==> src/rtl/basemux_arbiter.sv <==
// Round-robin arbiter plus registered 2:1 mux stage for two valid/ready producers.
// Optional per-channel saturating grant counters when BASEMUX_ARB_STATS_EN is defined.
module basemux_arbiter #(
   parameter int unsigned WIDTH = 32
) (
   input  logic             clk,
   input  logic             rst,
   input  logic [WIDTH-1:0] a_data,
   input  logic             a_valid,
   output logic             a_ready,
   input  logic [WIDTH-1:0] b_data,
   input  logic             b_valid,
   output logic             b_ready,
   output logic [WIDTH-1:0] out_data,
   output logic             out_valid,
   output logic             select,
`ifdef BASEMUX_ARB_STATS_EN
   output logic [15:0]      grant_count_a,
   output logic [15:0]      grant_count_b,
`endif
   input  logic             out_ready
);

   localparam int unsigned CNT_W = 16;

   typedef enum logic {
      PRI_A = 1'b0,
      PRI_B = 1'b1
   } pri_e;

   pri_e             state_q, state_d;
   logic [WIDTH-1:0] out_data_q, out_data_d;
   logic             out_valid_q, out_valid_d;
   logic             select_q, select_d;
   logic             load;
   logic             win_a;
   logic             win_b;
   logic             grant;

   // State and output registers
   always_ff @(posedge clk or posedge rst) begin
      if (rst) begin
         state_q     <= PRI_A;
         out_data_q  <= '0;
         out_valid_q <= 1'b0;
         select_q    <= 1'b0;
      end else begin
         state_q     <= state_d;
         out_data_q  <= out_data_d;
         out_valid_q <= out_valid_d;
         select_q    <= select_d;
      end
   end

   // Winner selection, next state and next output word
   always_comb begin
      state_d     = state_q;
      out_data_d  = out_data_q;
      out_valid_d = out_valid_q;
      select_d    = select_q;
      win_a       = 1'b0;
      win_b       = 1'b0;
      load        = !out_valid_q || out_ready;

      case (state_q)
         PRI_A: begin
            if (a_valid)      win_a = 1'b1;
            else if (b_valid) win_b = 1'b1;
         end
         PRI_B: begin
            if (b_valid)      win_b = 1'b1;
            else if (a_valid) win_a = 1'b1;
         end
         default: begin
            win_a = 1'b0;
            win_b = 1'b0;
         end
      endcase

      grant = load && (win_a || win_b);

      if (load) begin
         if (grant) begin
            out_data_d  = win_b ? b_data : a_data;
            select_d    = win_b;
            out_valid_d = 1'b1;
            state_d     = win_a ? PRI_B : PRI_A;
         end else begin
            out_valid_d = 1'b0;
         end
      end
   end

   // Readies are forced low while reset is held, since load is high then
   assign a_ready   = !rst && load && win_a;
   assign b_ready   = !rst && load && win_b;
   assign out_data  = out_data_q;
   assign out_valid = out_valid_q;
   assign select    = select_q;

`ifdef BASEMUX_ARB_STATS_EN
   logic [CNT_W-1:0] cnt_a_q, cnt_a_d;
   logic [CNT_W-1:0] cnt_b_q, cnt_b_d;

   always_ff @(posedge clk or posedge rst) begin
      if (rst) begin
         cnt_a_q <= '0;
         cnt_b_q <= '0;
      end else begin
         cnt_a_q <= cnt_a_d;
         cnt_b_q <= cnt_b_d;
      end
   end

   // Saturating grant counters
   always_comb begin
      cnt_a_d = cnt_a_q;
      cnt_b_d = cnt_b_q;
      if (load && win_a && (cnt_a_q != {CNT_W{1'b1}})) cnt_a_d = cnt_a_q + CNT_W'(1);
      if (load && win_b && (cnt_b_q != {CNT_W{1'b1}})) cnt_b_d = cnt_b_q + CNT_W'(1);
   end

   assign grant_count_a = cnt_a_q;
   assign grant_count_b = cnt_b_q;
`endif

endmodule

==> config.mk <==
export PLATFORM = asap7
export DESIGN_NAME = basemux_arbiter
export DESIGN_NICKNAME = d
export VERILOG_FILES = /design/src/rtl/basemux_arbiter.sv
export SDC_FILE = /design/constraint.sdc
export NUM_CORES = 1
export LEC_CHECK = 0
export ABC_AREA = 1
export BUFFER_PORTS_ARGS = -buffer_cell BUFx2_ASAP7_75t_R
export CAP_MARGIN = 20
export CORE_UTILIZATION = 40
export CORNER = BC
export DETAILED_ROUTE_END_ITERATION = 10
export PLACE_DENSITY_LB_ADDON = 0.15
export SYNTH_ARGS = -nofsm -noshare
export SYNTH_HDL_FRONTEND = slang
export SYNTH_SLANG_ARGS = --single-unit
export TNS_END_PERCENT = 5
==> constraint.sdc <==
# times in ps, capacitances in fF
create_clock -name clk -period 174 [get_ports clk]
set_input_delay 17.4 -clock clk [delete_from_list [all_inputs] [get_ports clk]]
set_output_delay 17.4 -clock clk [all_outputs]
set_load 0.5 [all_outputs]
==> results of run 1 <==
-- worst register-to-register path, stage by stage (launching register included) --
cell and delay [ps]:
DFFASRHQNx1 51, NOR2x2 16, NOR2x2 15, BUFx3 32, OAI21x1 22, OAI21x1 10
BUFx2 14
-- sequential cells by signal (all words and copies together) (netlist names) --
| signal | cells |
|---|---|
| out_data | 32 |
| out_valid | 1 |
| select | 1 |
| state_q | 1 |
-- metrics by stage --
step / utilization [%] / power, W / cells / TNS (ps) / hold slack [ps]
after global routing: 63.9 / 0.000976 / 509 / -10.8 / 1.92
after CTS: 63.1 / 0.000938 / 503 / 0 / 2.02
final: 63.9 / 0.000942 / 509 / 0 / 4.02
after global placement: 55.5 / 0.000676 / 428 / 0 / 32.9
after floorplan: - / 0.000558 / 263 / 0 / 20.3
after detailed placement: 55.5 / 0.000679 / 428 / 0 / 32.9
-- layer usage --
layer | part of all wire (%) | routed length [microns]
M7 | 0 | 0
M6 | 0 | 0
M5 | 7.5 | 57
M4 | 9.3 | 71
M3 | 48 | 367
M2 | 35 | 268
-- area by class of cell --
cell class,count,area [sq um]
repair buffers,189,14.3
fillers,461,27.6
inverters,37,1.62
multi-input cells,141,15.5
clock buffers,8,0.787
tie cells,35,1.53
flip-flops and latches,35,13.3
well taps,64,1.87
-- report_power, final --
| part | switching, W | leakage (nW) | internal (W) | total (W) |
|---|---|---|---|---|
| sequential | 0.0000160 | 4.09 | 0.000313 | 0.000329 |
| clock | 0.0000988 | 0.565 | 0.0000974 | 0.000196 |
| combinational | 0.000218 | 17.3 | 0.000198 | 0.000416 |
| total | 0.000333 | 22.0 | 0.000609 | 0.000942 |
-- cells in the final DEF, fill, tap and decap left out --
cell / count
BUFx2: 174
BUFx8: 2
NAND2x2: 2
AOI21x1: 1
INVx1: 37
BUFx3: 18
NOR2x1: 33
TIEHIx1: 35
NAND2x1: 3
NOR2x2: 3
BUFx6f: 2
BUFx10: 1
AND3x1: 1
OAI21x1: 98
DFFASRHQNx1: 35
-- kinds of logic after synthesis --
family / Yosys count
AOI/OAI and AO/OA: 99
buffers and inverters: 52
and+or+nand+nor: 42
DFF: 35
other: 1
-- worst min-delay path by stage --
stage                    start            to  slack [ps]  depth (start not counted)
floorplan            b_data[0]   out_data[0]          20                          2
global placement     b_data[4]   out_data[4]          33                          3
detailed placement  a_data[22]  out_data[22]          33                          3
CTS                  out_ready     out_valid           2                          4
global route         a_data[3]   out_data[3]           2                          4
finish              a_data[29]  out_data[29]           4                          4
-- what timing repair did --
| item | CTS | global route |
|---|---|---|
| hold endpoints to repair | 32 | 1 |
| pin swaps | 3 | 7 |
| gates resized for setup | 1 | 3 |
| setup endpoints to repair | 2 | 4 |
| hold buffers | 64 | 1 |
| setup buffers | 3 | 5 |
==> metrics, run 1 <==
CP bufs+invs 2; layout cell share with drive strength beyond 1 45.4%; Synth Register Bits 35; run status finished, final reports clean; Iteration-0 DRC Markers 24; simple-gate share of the synthesized area 12.2%; Tcrit/Tclk final 98.7%; final instance area 48.9 sq um; H-tree depth reported by CTS 2; grt ovf 0; Yosys cell types 12; M3 usage 16.6%; area leader, netlist DFFASRHQNx1; arrival time of the worst setup path 197 ps; TritonRoute pass-1 iters 3; worst slew margin relative to its limit 75.1%; Fin Clk Skew 2.42 ps; synth cell count leaders OAI21x1 (98), INVx1 (37), DFFASRHQNx1 (35), NOR2x1 (33), BUFx2 (11); number of vias per cell 5.56; Crit path largest cell delay 51 ps; pre-CTS WS 22.3 ps; worst-margin pin slew 79.7 ps; Slowest cell on crit path DFFASRHQNx1; synthesized area per cell 0.138 sq um; R2R cell count 6; Avg WL per Cell 1.50 microns; core box area 76.5 sq um; setup violators final 0; # DRC 0; Initial Util 41.4%; Compound-Gate Fraction of Synth Area 36.5%; Worst R2R End out_data[17]; routed via count 2832; hold crit path type primary input to flip-flop; Die W 10.9 microns; Worst Setup End Kind flip-flop; Final Hold Fails 0; fin. max-slew vios 0; Die Ht 10.9 microns; post-synthesis xor/xnor area fraction 0%; grt M2 use 15.9%; Seq/Total Area, Yosys 41.9%; first-pass GRT wire length 1260 microns; Ys Warns 1; Pleak 22.0 nW; post-DP HPWL 551 microns; CTS tree built; CP Class flip-flop to flip-flop; clk slew on worst S/H paths 24 ps; Adder-Cell Fraction of Synth Area 0%; GRT Util Overall 8.13%; Final min period 172 ps; Max-Cap Viols 0; num ports 105; die area 119 sq um; M4 Use GR 3.28%; Clk Latency, worst-skew pair 37 ps; Cell Rows 32; main combinational cell family by area after synthesis compound AO/OA/AOI/OAI gates; I/O Buffers 104; worst-path maximum fanout 14; CP Launch Type flip-flop; fin nets 513; internal reg-to-reg setup slack 2 ps; post-synthesis async set-or-reset flop share 100%; crit-path cells NOR2x2 > NOR2x2 > BUFx3 > OAI21x1 > OAI21x1 > BUFx2; Worst VDD drop 6.02 mV; most numerous cell in the Yosys netlist OAI21x1; Setup WS post-layout 2.31 ps; Worst R2R Start out_valid; CP endpoint out_data[17]; data required time of the worst path 199 ps; busiest grt layer M3; synthesized area 31.7 sq um; Antenna Nets Post-Route 0; Placed Area 42.5 sq um; number of global-route vias before repair 2934; Critical Path Start out_valid; Synth area leaders DFFASRHQNx1 (42%), OAI21x1 (36%), NOR2x1 (9.1%); total CTS buffers 5; RSZ-0062 raised after global routing yes; Power per Cell Area 19300 nW/um^2; ANT cells 0; clock net sink count 35; Clock Path Buffers 2; delay-heaviest family, CP flip-flops; Routed WL 765 microns; CTS root buf BUFx2; largest net degree at the start of global routing 36; cell count along the critical path 6; Mapped Cells 229; Post-synth top flop DFFASRHQNx1; Syn-to-layout area delta 54.5%; Final Wtd Congestion 0.510; fmax 5820 MHz; post-synth top area share 41.9%
(Power assumes the default switching activity.)
==> inputs of run 2 (changes only) <==
--- a/config.mk
+++ b/config.mk
@@ -5,7 +5,6 @@
 export SDC_FILE = /design/constraint.sdc
 export NUM_CORES = 1
 export LEC_CHECK = 0
-export ABC_AREA = 1
 export BUFFER_PORTS_ARGS = -buffer_cell BUFx2_ASAP7_75t_R
 export CAP_MARGIN = 20
 export CORE_UTILIZATION = 40
==> run 2 against run 1 <==
  * Fmax rose by 2.3%
  * Sequential power is 4% higher
  * Sequential share of layout area rose by 3.8 points
  * Sequential cell count did not move
  * Synthesized cell count up 0.87%
  * Worst setup slack better by 3.8 ps
  * Wire length grew 0.39%
  * Clock skew is 0.43 ps higher
  * Core utilization is 7.8 points lower
  * Die area rose by 0.28%
  * Total power shrank 8.8%
  * Critical path type is now flip-flop to output pin
==> metrics, run 2 <==
arrival time of the worst setup path 150 ps; number of global-route vias before repair 2761; Fin Clk Skew 2.84 ps; CTS root buf BUFx2; CP Class flip-flop to output pin; Syn-to-layout area delta 35.2%; Final Core Density 56.1%; setup violators final 0; hold path depth 3; synthesized area per cell 0.137 sq um; hold crit path type primary input to flip-flop; Hold EP out_data[27]; first-pass GRT wire length 1220 microns; fmax 5960 MHz; H-tree depth reported by CTS 2; Ys Warns 1; num ports 105; Initial Util 41.5%; GRT Util Overall 7.96%; Iteration-0 DRC Markers 66; Max-Cap Viols 0; Worst VDD drop 5.07 mV; final instance area 42.9 sq um; Die W 10.9 microns; Clk Latency, worst-skew pair 37 ps; Worst R2R End out_data[2]; worst-margin pin slew 81.2 ps; total CTS buffers 5; Placed Area 41.6 sq um; clk slew on worst S/H paths 25 ps; synth cell count leaders DFFASRHQNx1 (35), INVx1 (35), AND2x2 (33), OA22x2 (33); Power per Cell Area 20000 nW/um^2; Routed WL 768 microns; Seq/Total Area, Yosys 41.8%; Clock Path Buffers 2; Slowest cell on crit path DFFASRHQNx1; ANT cells 0; layout cell share with drive strength beyond 1 61.2%; Avg WL per Cell 1.75 microns; hold path startpoint a_data[27]; Cell Rows 32; Final Total Pwr 0.000859 W; most common cell after layout, fill and taps aside BUFx2; post-synthesis async set-or-reset flop share 100%; CP Launch Type flip-flop; Crit path largest cell delay 47 ps; Pleak 21.2 nW; data required time of the worst path 157 ps; Mapped Cells 231; Fin Setup TNS 0 ps; largest net degree at the start of global routing 36; worst-path maximum fanout 7; clock net sink count 35; Worst Setup End Kind output pin; area leader, netlist DFFASRHQNx1; Final Hold Fails 0; Post-synth top flop DFFASRHQNx1; most frequent cells in the layout BUFx2 (112), INVx1 (35), DFFASRHQNx1 (35), TIEHIx1 (35); CTS tree built; filler instances 470; core box area 76.5 sq um; Worst R2R Start out_valid; fin nets 442; run status finished, final reports clean; Synth Register Bits 35; TritonRoute pass-1 iters 3; Final Wtd Congestion 0.519; max reg flops 32; R2R cell count 5; I/O Buffers 104; post-DP HPWL 566 microns; Yosys cell types 20; Die Ht 10.9 microns; final hold slack 2.01 ps; worst slew margin relative to its limit 74.6%; # DRC 0; crit-path cells NAND2x1 > BUFx6f > AND3x1 > BUFx2; Synth area leaders DFFASRHQNx1 (42%), OA22x2 (15%), OA21x2 (10%); grt ovf 0; die area 119 sq um; post-synth top area share 41.8%; internal reg-to-reg setup slack 16 ps; Antenna Nets Post-Route 0; synthesized area 31.8 sq um; number of vias per cell 6.12; Tcrit/Tclk final 96.5%; routed via count 2680; fin. max-slew vios 0; Final min period 168 ps
-- run 2: critical path: cells and delay by family (launching register included) --
kind | cells | cell delay [ps]
flops | 1 | 47
simple gates | 2 | 35
buf+inv | 2 | 30
-- run 2: area by class of cell --
cell class / instances / area [sq um] / share of cell area [%]
inverter: 36 / 1.62 / 3.77
tie: 35 / 1.53 / 3.57
clock buffer: 8 / 0.744 / 1.73
tap: 64 / 1.87 / 4.35
multi-input combinational: 140 / 14.8 / 34.4
timing repair buffer: 120 / 9.14 / 21.3
sequential: 35 / 13.3 / 30.9
-- run 2: cells by family (layout without fill, tap and decap cells) --
kind of cell	count (synthesis)	in the layout	synth area share (%)
buffers and inverters	55	164	11.6
other	1	35	0.138
AOI/OAI and AO/OA	101	101	35.8
DFF	35	35	41.8
and+or+nand+nor	39	39	10.7
-- run 2: what timing repair did --
action                     in CTS  in global routing
hold endpoints to repair        0                  1
setup endpoints to repair       2                  1
pin swaps                       1                  1
hold buffers                    0                  1
setup buffers                   2                  3
gates resized for setup         3                  0
-- run 2: how the worst max path moves through the flow --
| stage | startpoint | endpoint | slack [ps] | depth (start not counted) |
|---|---|---|---|---|
| after floorplan | state_q | out_data[0] | 30 | 4 |
| after global placement | state_q | select | 27 | 4 |
| after detailed placement | state_q | select | 25 | 4 |
| after CTS | state_q | b_ready | 1 | 4 |
| after global routing | state_q | b_ready | -0.5 | 4 |
| final | state_q | b_ready | 6 | 4 |
-- run 2: stage by stage --
stage	worst slack (ps)	cells
2_1_floorplan	29.7	265
3_3_place_gp	27.2	424
3_5_place_dp	24.6	424
4_1_cts	1.16	434
5_1_grt	-0.460	438
6_report	6.14	438
-- run 2: where the power goes --
group / total (W) / internal [W] / leakage, nW / switching, W
registers: 0.000341 / 0.000326 / 4.25 / 0.0000144
clock network: 0.000192 / 0.0000919 / 0.533 / 0.0000997
logic: 0.000326 / 0.000187 / 16.4 / 0.000139
total: 0.000859 / 0.000605 / 21.2 / 0.000253
-- run 2: routing by layer --
| layer | GRT usage [%] | vias to the layer above | wire length [microns] |
|---|---|---|---|
| M1 | - | 1024 | - |
| M7 | 0 | - | 0 |
| M2 | 16.4 | 1379 | 275 |
| M3 | 15.2 | 211 | 349 |
| M4 | 3.48 | 66 | 85 |
| M6 | 0 | 0 | 0 |
| M5 | 4.03 | 0 | 57 |
==> inputs of run 3 (changes only) <==
==> constraint.sdc (replaced) <==
# times in ps, capacitances in fF
create_clock -name clk -period 174 [get_ports clk]
set_input_delay 43.5 -clock clk [delete_from_list [all_inputs] [get_ports clk]]
set_output_delay 43.5 -clock clk [all_outputs]
set_load 0.5 [all_outputs]
==> run 3 against run 2 <==
  * The flow now finishes with violations (setup timing)
  * Highest routed layer unchanged
  * Critical path type unchanged
  * Worst hold slack gained 25 ps
  * Register-to-register slack gained 2 ps
  * Via count is essentially flat
==> metrics, run 3 (same netlist as run 2, synthesis figures left out) <==
Setup WS post-layout -19.4 ps; total CTS buffers 5; R2R cell count 5; first-pass GRT wire length 1250 microns; NetSw 0.000255 W; max reg flops 32; Cell Rows 32; Max-Cap Viols 0; filler instances 460; Worst Setup End Kind output pin; internal reg-to-reg setup slack 18 ps; Die W 10.9 microns; routed via count 2679; clock net sink count 35; largest net degree at the start of global routing 36; wire length on M3 344 microns; setup violators final 2; Die Ht 10.9 microns; hold path depth 2; RSZ-0062 raised after global routing yes; Detail Route M4 WL 81 microns; Initial Util 41.5%; # DRC 0; worst-path maximum fanout 2; Int Pwr 0.000601 W; hold path startpoint a_valid; Clock Path Buffers 2; Logic pwr share 37.4%; num ports 105; Fin Setup TNS -35.3 ps; Reg power frac 40.0%; Worst R2R Start out_valid; ANT cells 0; fin. max-slew vios 0; Final Wtd Congestion 0.528; run status finished, violations left; Fin Clk Skew 3.54 ps; worst slew margin relative to its limit 72.6%; post-DP HPWL 561 microns; Power per Cell Area 20100 nW/um^2; data required time of the worst path 131 ps; clk slew on worst S/H paths 24 ps; Clk Latency, worst-skew pair 38 ps; number of vias per cell 6.17; pre-CTS WS 12.0 ps; Clk pwr share 22.6%; I/O Buffers 104; CP Class flip-flop to output pin; Final Hold Fails 0; layout cell share with drive strength beyond 1 61.1%; Sw Ratio 29.8%; Syn-to-layout area delta 34.3%; Routed WL 782 microns; Antenna Nets Post-Route 0; fmax 5170 MHz; final instance area 42.6 sq um; Worst R2R End out_data[4]; failing checks setup timing; Final min period 193 ps; CP Launch Type flip-flop; Avg WL per Cell 1.80 microns; grt ovf 0; Iteration-0 DRC Markers 63; core box area 76.5 sq um; GRT Util Overall 8.21%; Placed Area 41.8 sq um; Hold EP out_valid; Worst VDD drop 4.76 mV; H-tree depth reported by CTS 2; arrival time of the worst setup path 150 ps; fin nets 438; Final Core Density 55.7%; most frequent cells in the layout BUFx2 (109), DFFASRHQNx1 (35), TIEHIx1 (35); die area 119 sq um; most common cell after layout, fill and taps aside BUFx2; Pleak 20.9 nW; final hold slack 26.8 ps; M2 wire length 291 microns; CTS tree built; hold crit path type primary input to flip-flop; Tcrit/Tclk final 111%; TritonRoute pass-1 iters 3; CTS root buf BUFx2; number of global-route vias before repair 2761; worst-margin pin slew 87.6 ps
-- run 3: metal layers --
layer  track usage [%]  vias up  part of all wire [%]
M2                17.3     1412                    37
M6                   0        0                     0
M3                14.8      184                    44
M4                3.54       67                    10
M1                   -     1016                     -
M7                   0        -                     0
M5                4.93        0                   8.3
-- run 3: how the worst max path moves through the flow --
| stage | from | to | slack [ps] | cells after the start |
|---|---|---|---|---|
| after floorplan | state_q | b_ready | 16 | 3 |
| after global placement | out_ready | a_ready | 13 | 5 |
| after detailed placement | out_ready | a_ready | 12 | 5 |
| after CTS | out_valid | a_ready | -20 | 4 |
| after global routing | out_valid | a_ready | -27 | 4 |
| final | out_valid | a_ready | -19 | 4 |
-- run 3: layout make-up --
| type | count | area [sq um] | share of cell area, % |
|---|---|---|---|
| multi-input combinational | 140 | 14.8 | 34.6 |
| sequential | 35 | 13.3 | 31.1 |
| inverter | 36 | 1.63 | 3.83 |
| tap | 64 | 1.87 | 4.38 |
| tie | 35 | 1.53 | 3.59 |
| timing repair buffer | 116 | 8.84 | 20.7 |
| clock buffer | 8 | 0.744 | 1.74 |
-- run 3: critical path: stages (launching register included) --
cell         delay, ps
DFFASRHQNx1         49
NOR2x1              14
NOR2x1              10
OA211x2             26
BUFx3               13
-- run 3: through the flow --
stage | total power, W | std cells
after floorplan | 0.000568 | 265
after global placement | 0.000670 | 425
after detailed placement | 0.000672 | 425
after CTS | 0.000862 | 434
after global routing | 0.000890 | 434
final | 0.000856 | 434
-- run 3: repair_timing --
action / in CTS / in global routing
setup buffers: 1 / 0
endpoints found under the setup margin: 2 / 3
hold buffers: 0 / 0
resized for setup: 2 / 1
pin swaps: 2 / 0
-- run 3: power groups by stage --
stage / sequential [W] / combinational (W) / clock (W)
6_report: 0.000342 / 0.000320 / 0.000194
3_3_place_gp: 0.000350 / 0.000320 / 0
4_1_cts: 0.000343 / 0.000323 / 0.000196
2_1_floorplan: 0.000350 / 0.000218 / 0
5_1_grt: 0.000345 / 0.000338 / 0.000208
3_5_place_dp: 0.000351 / 0.000321 / 0
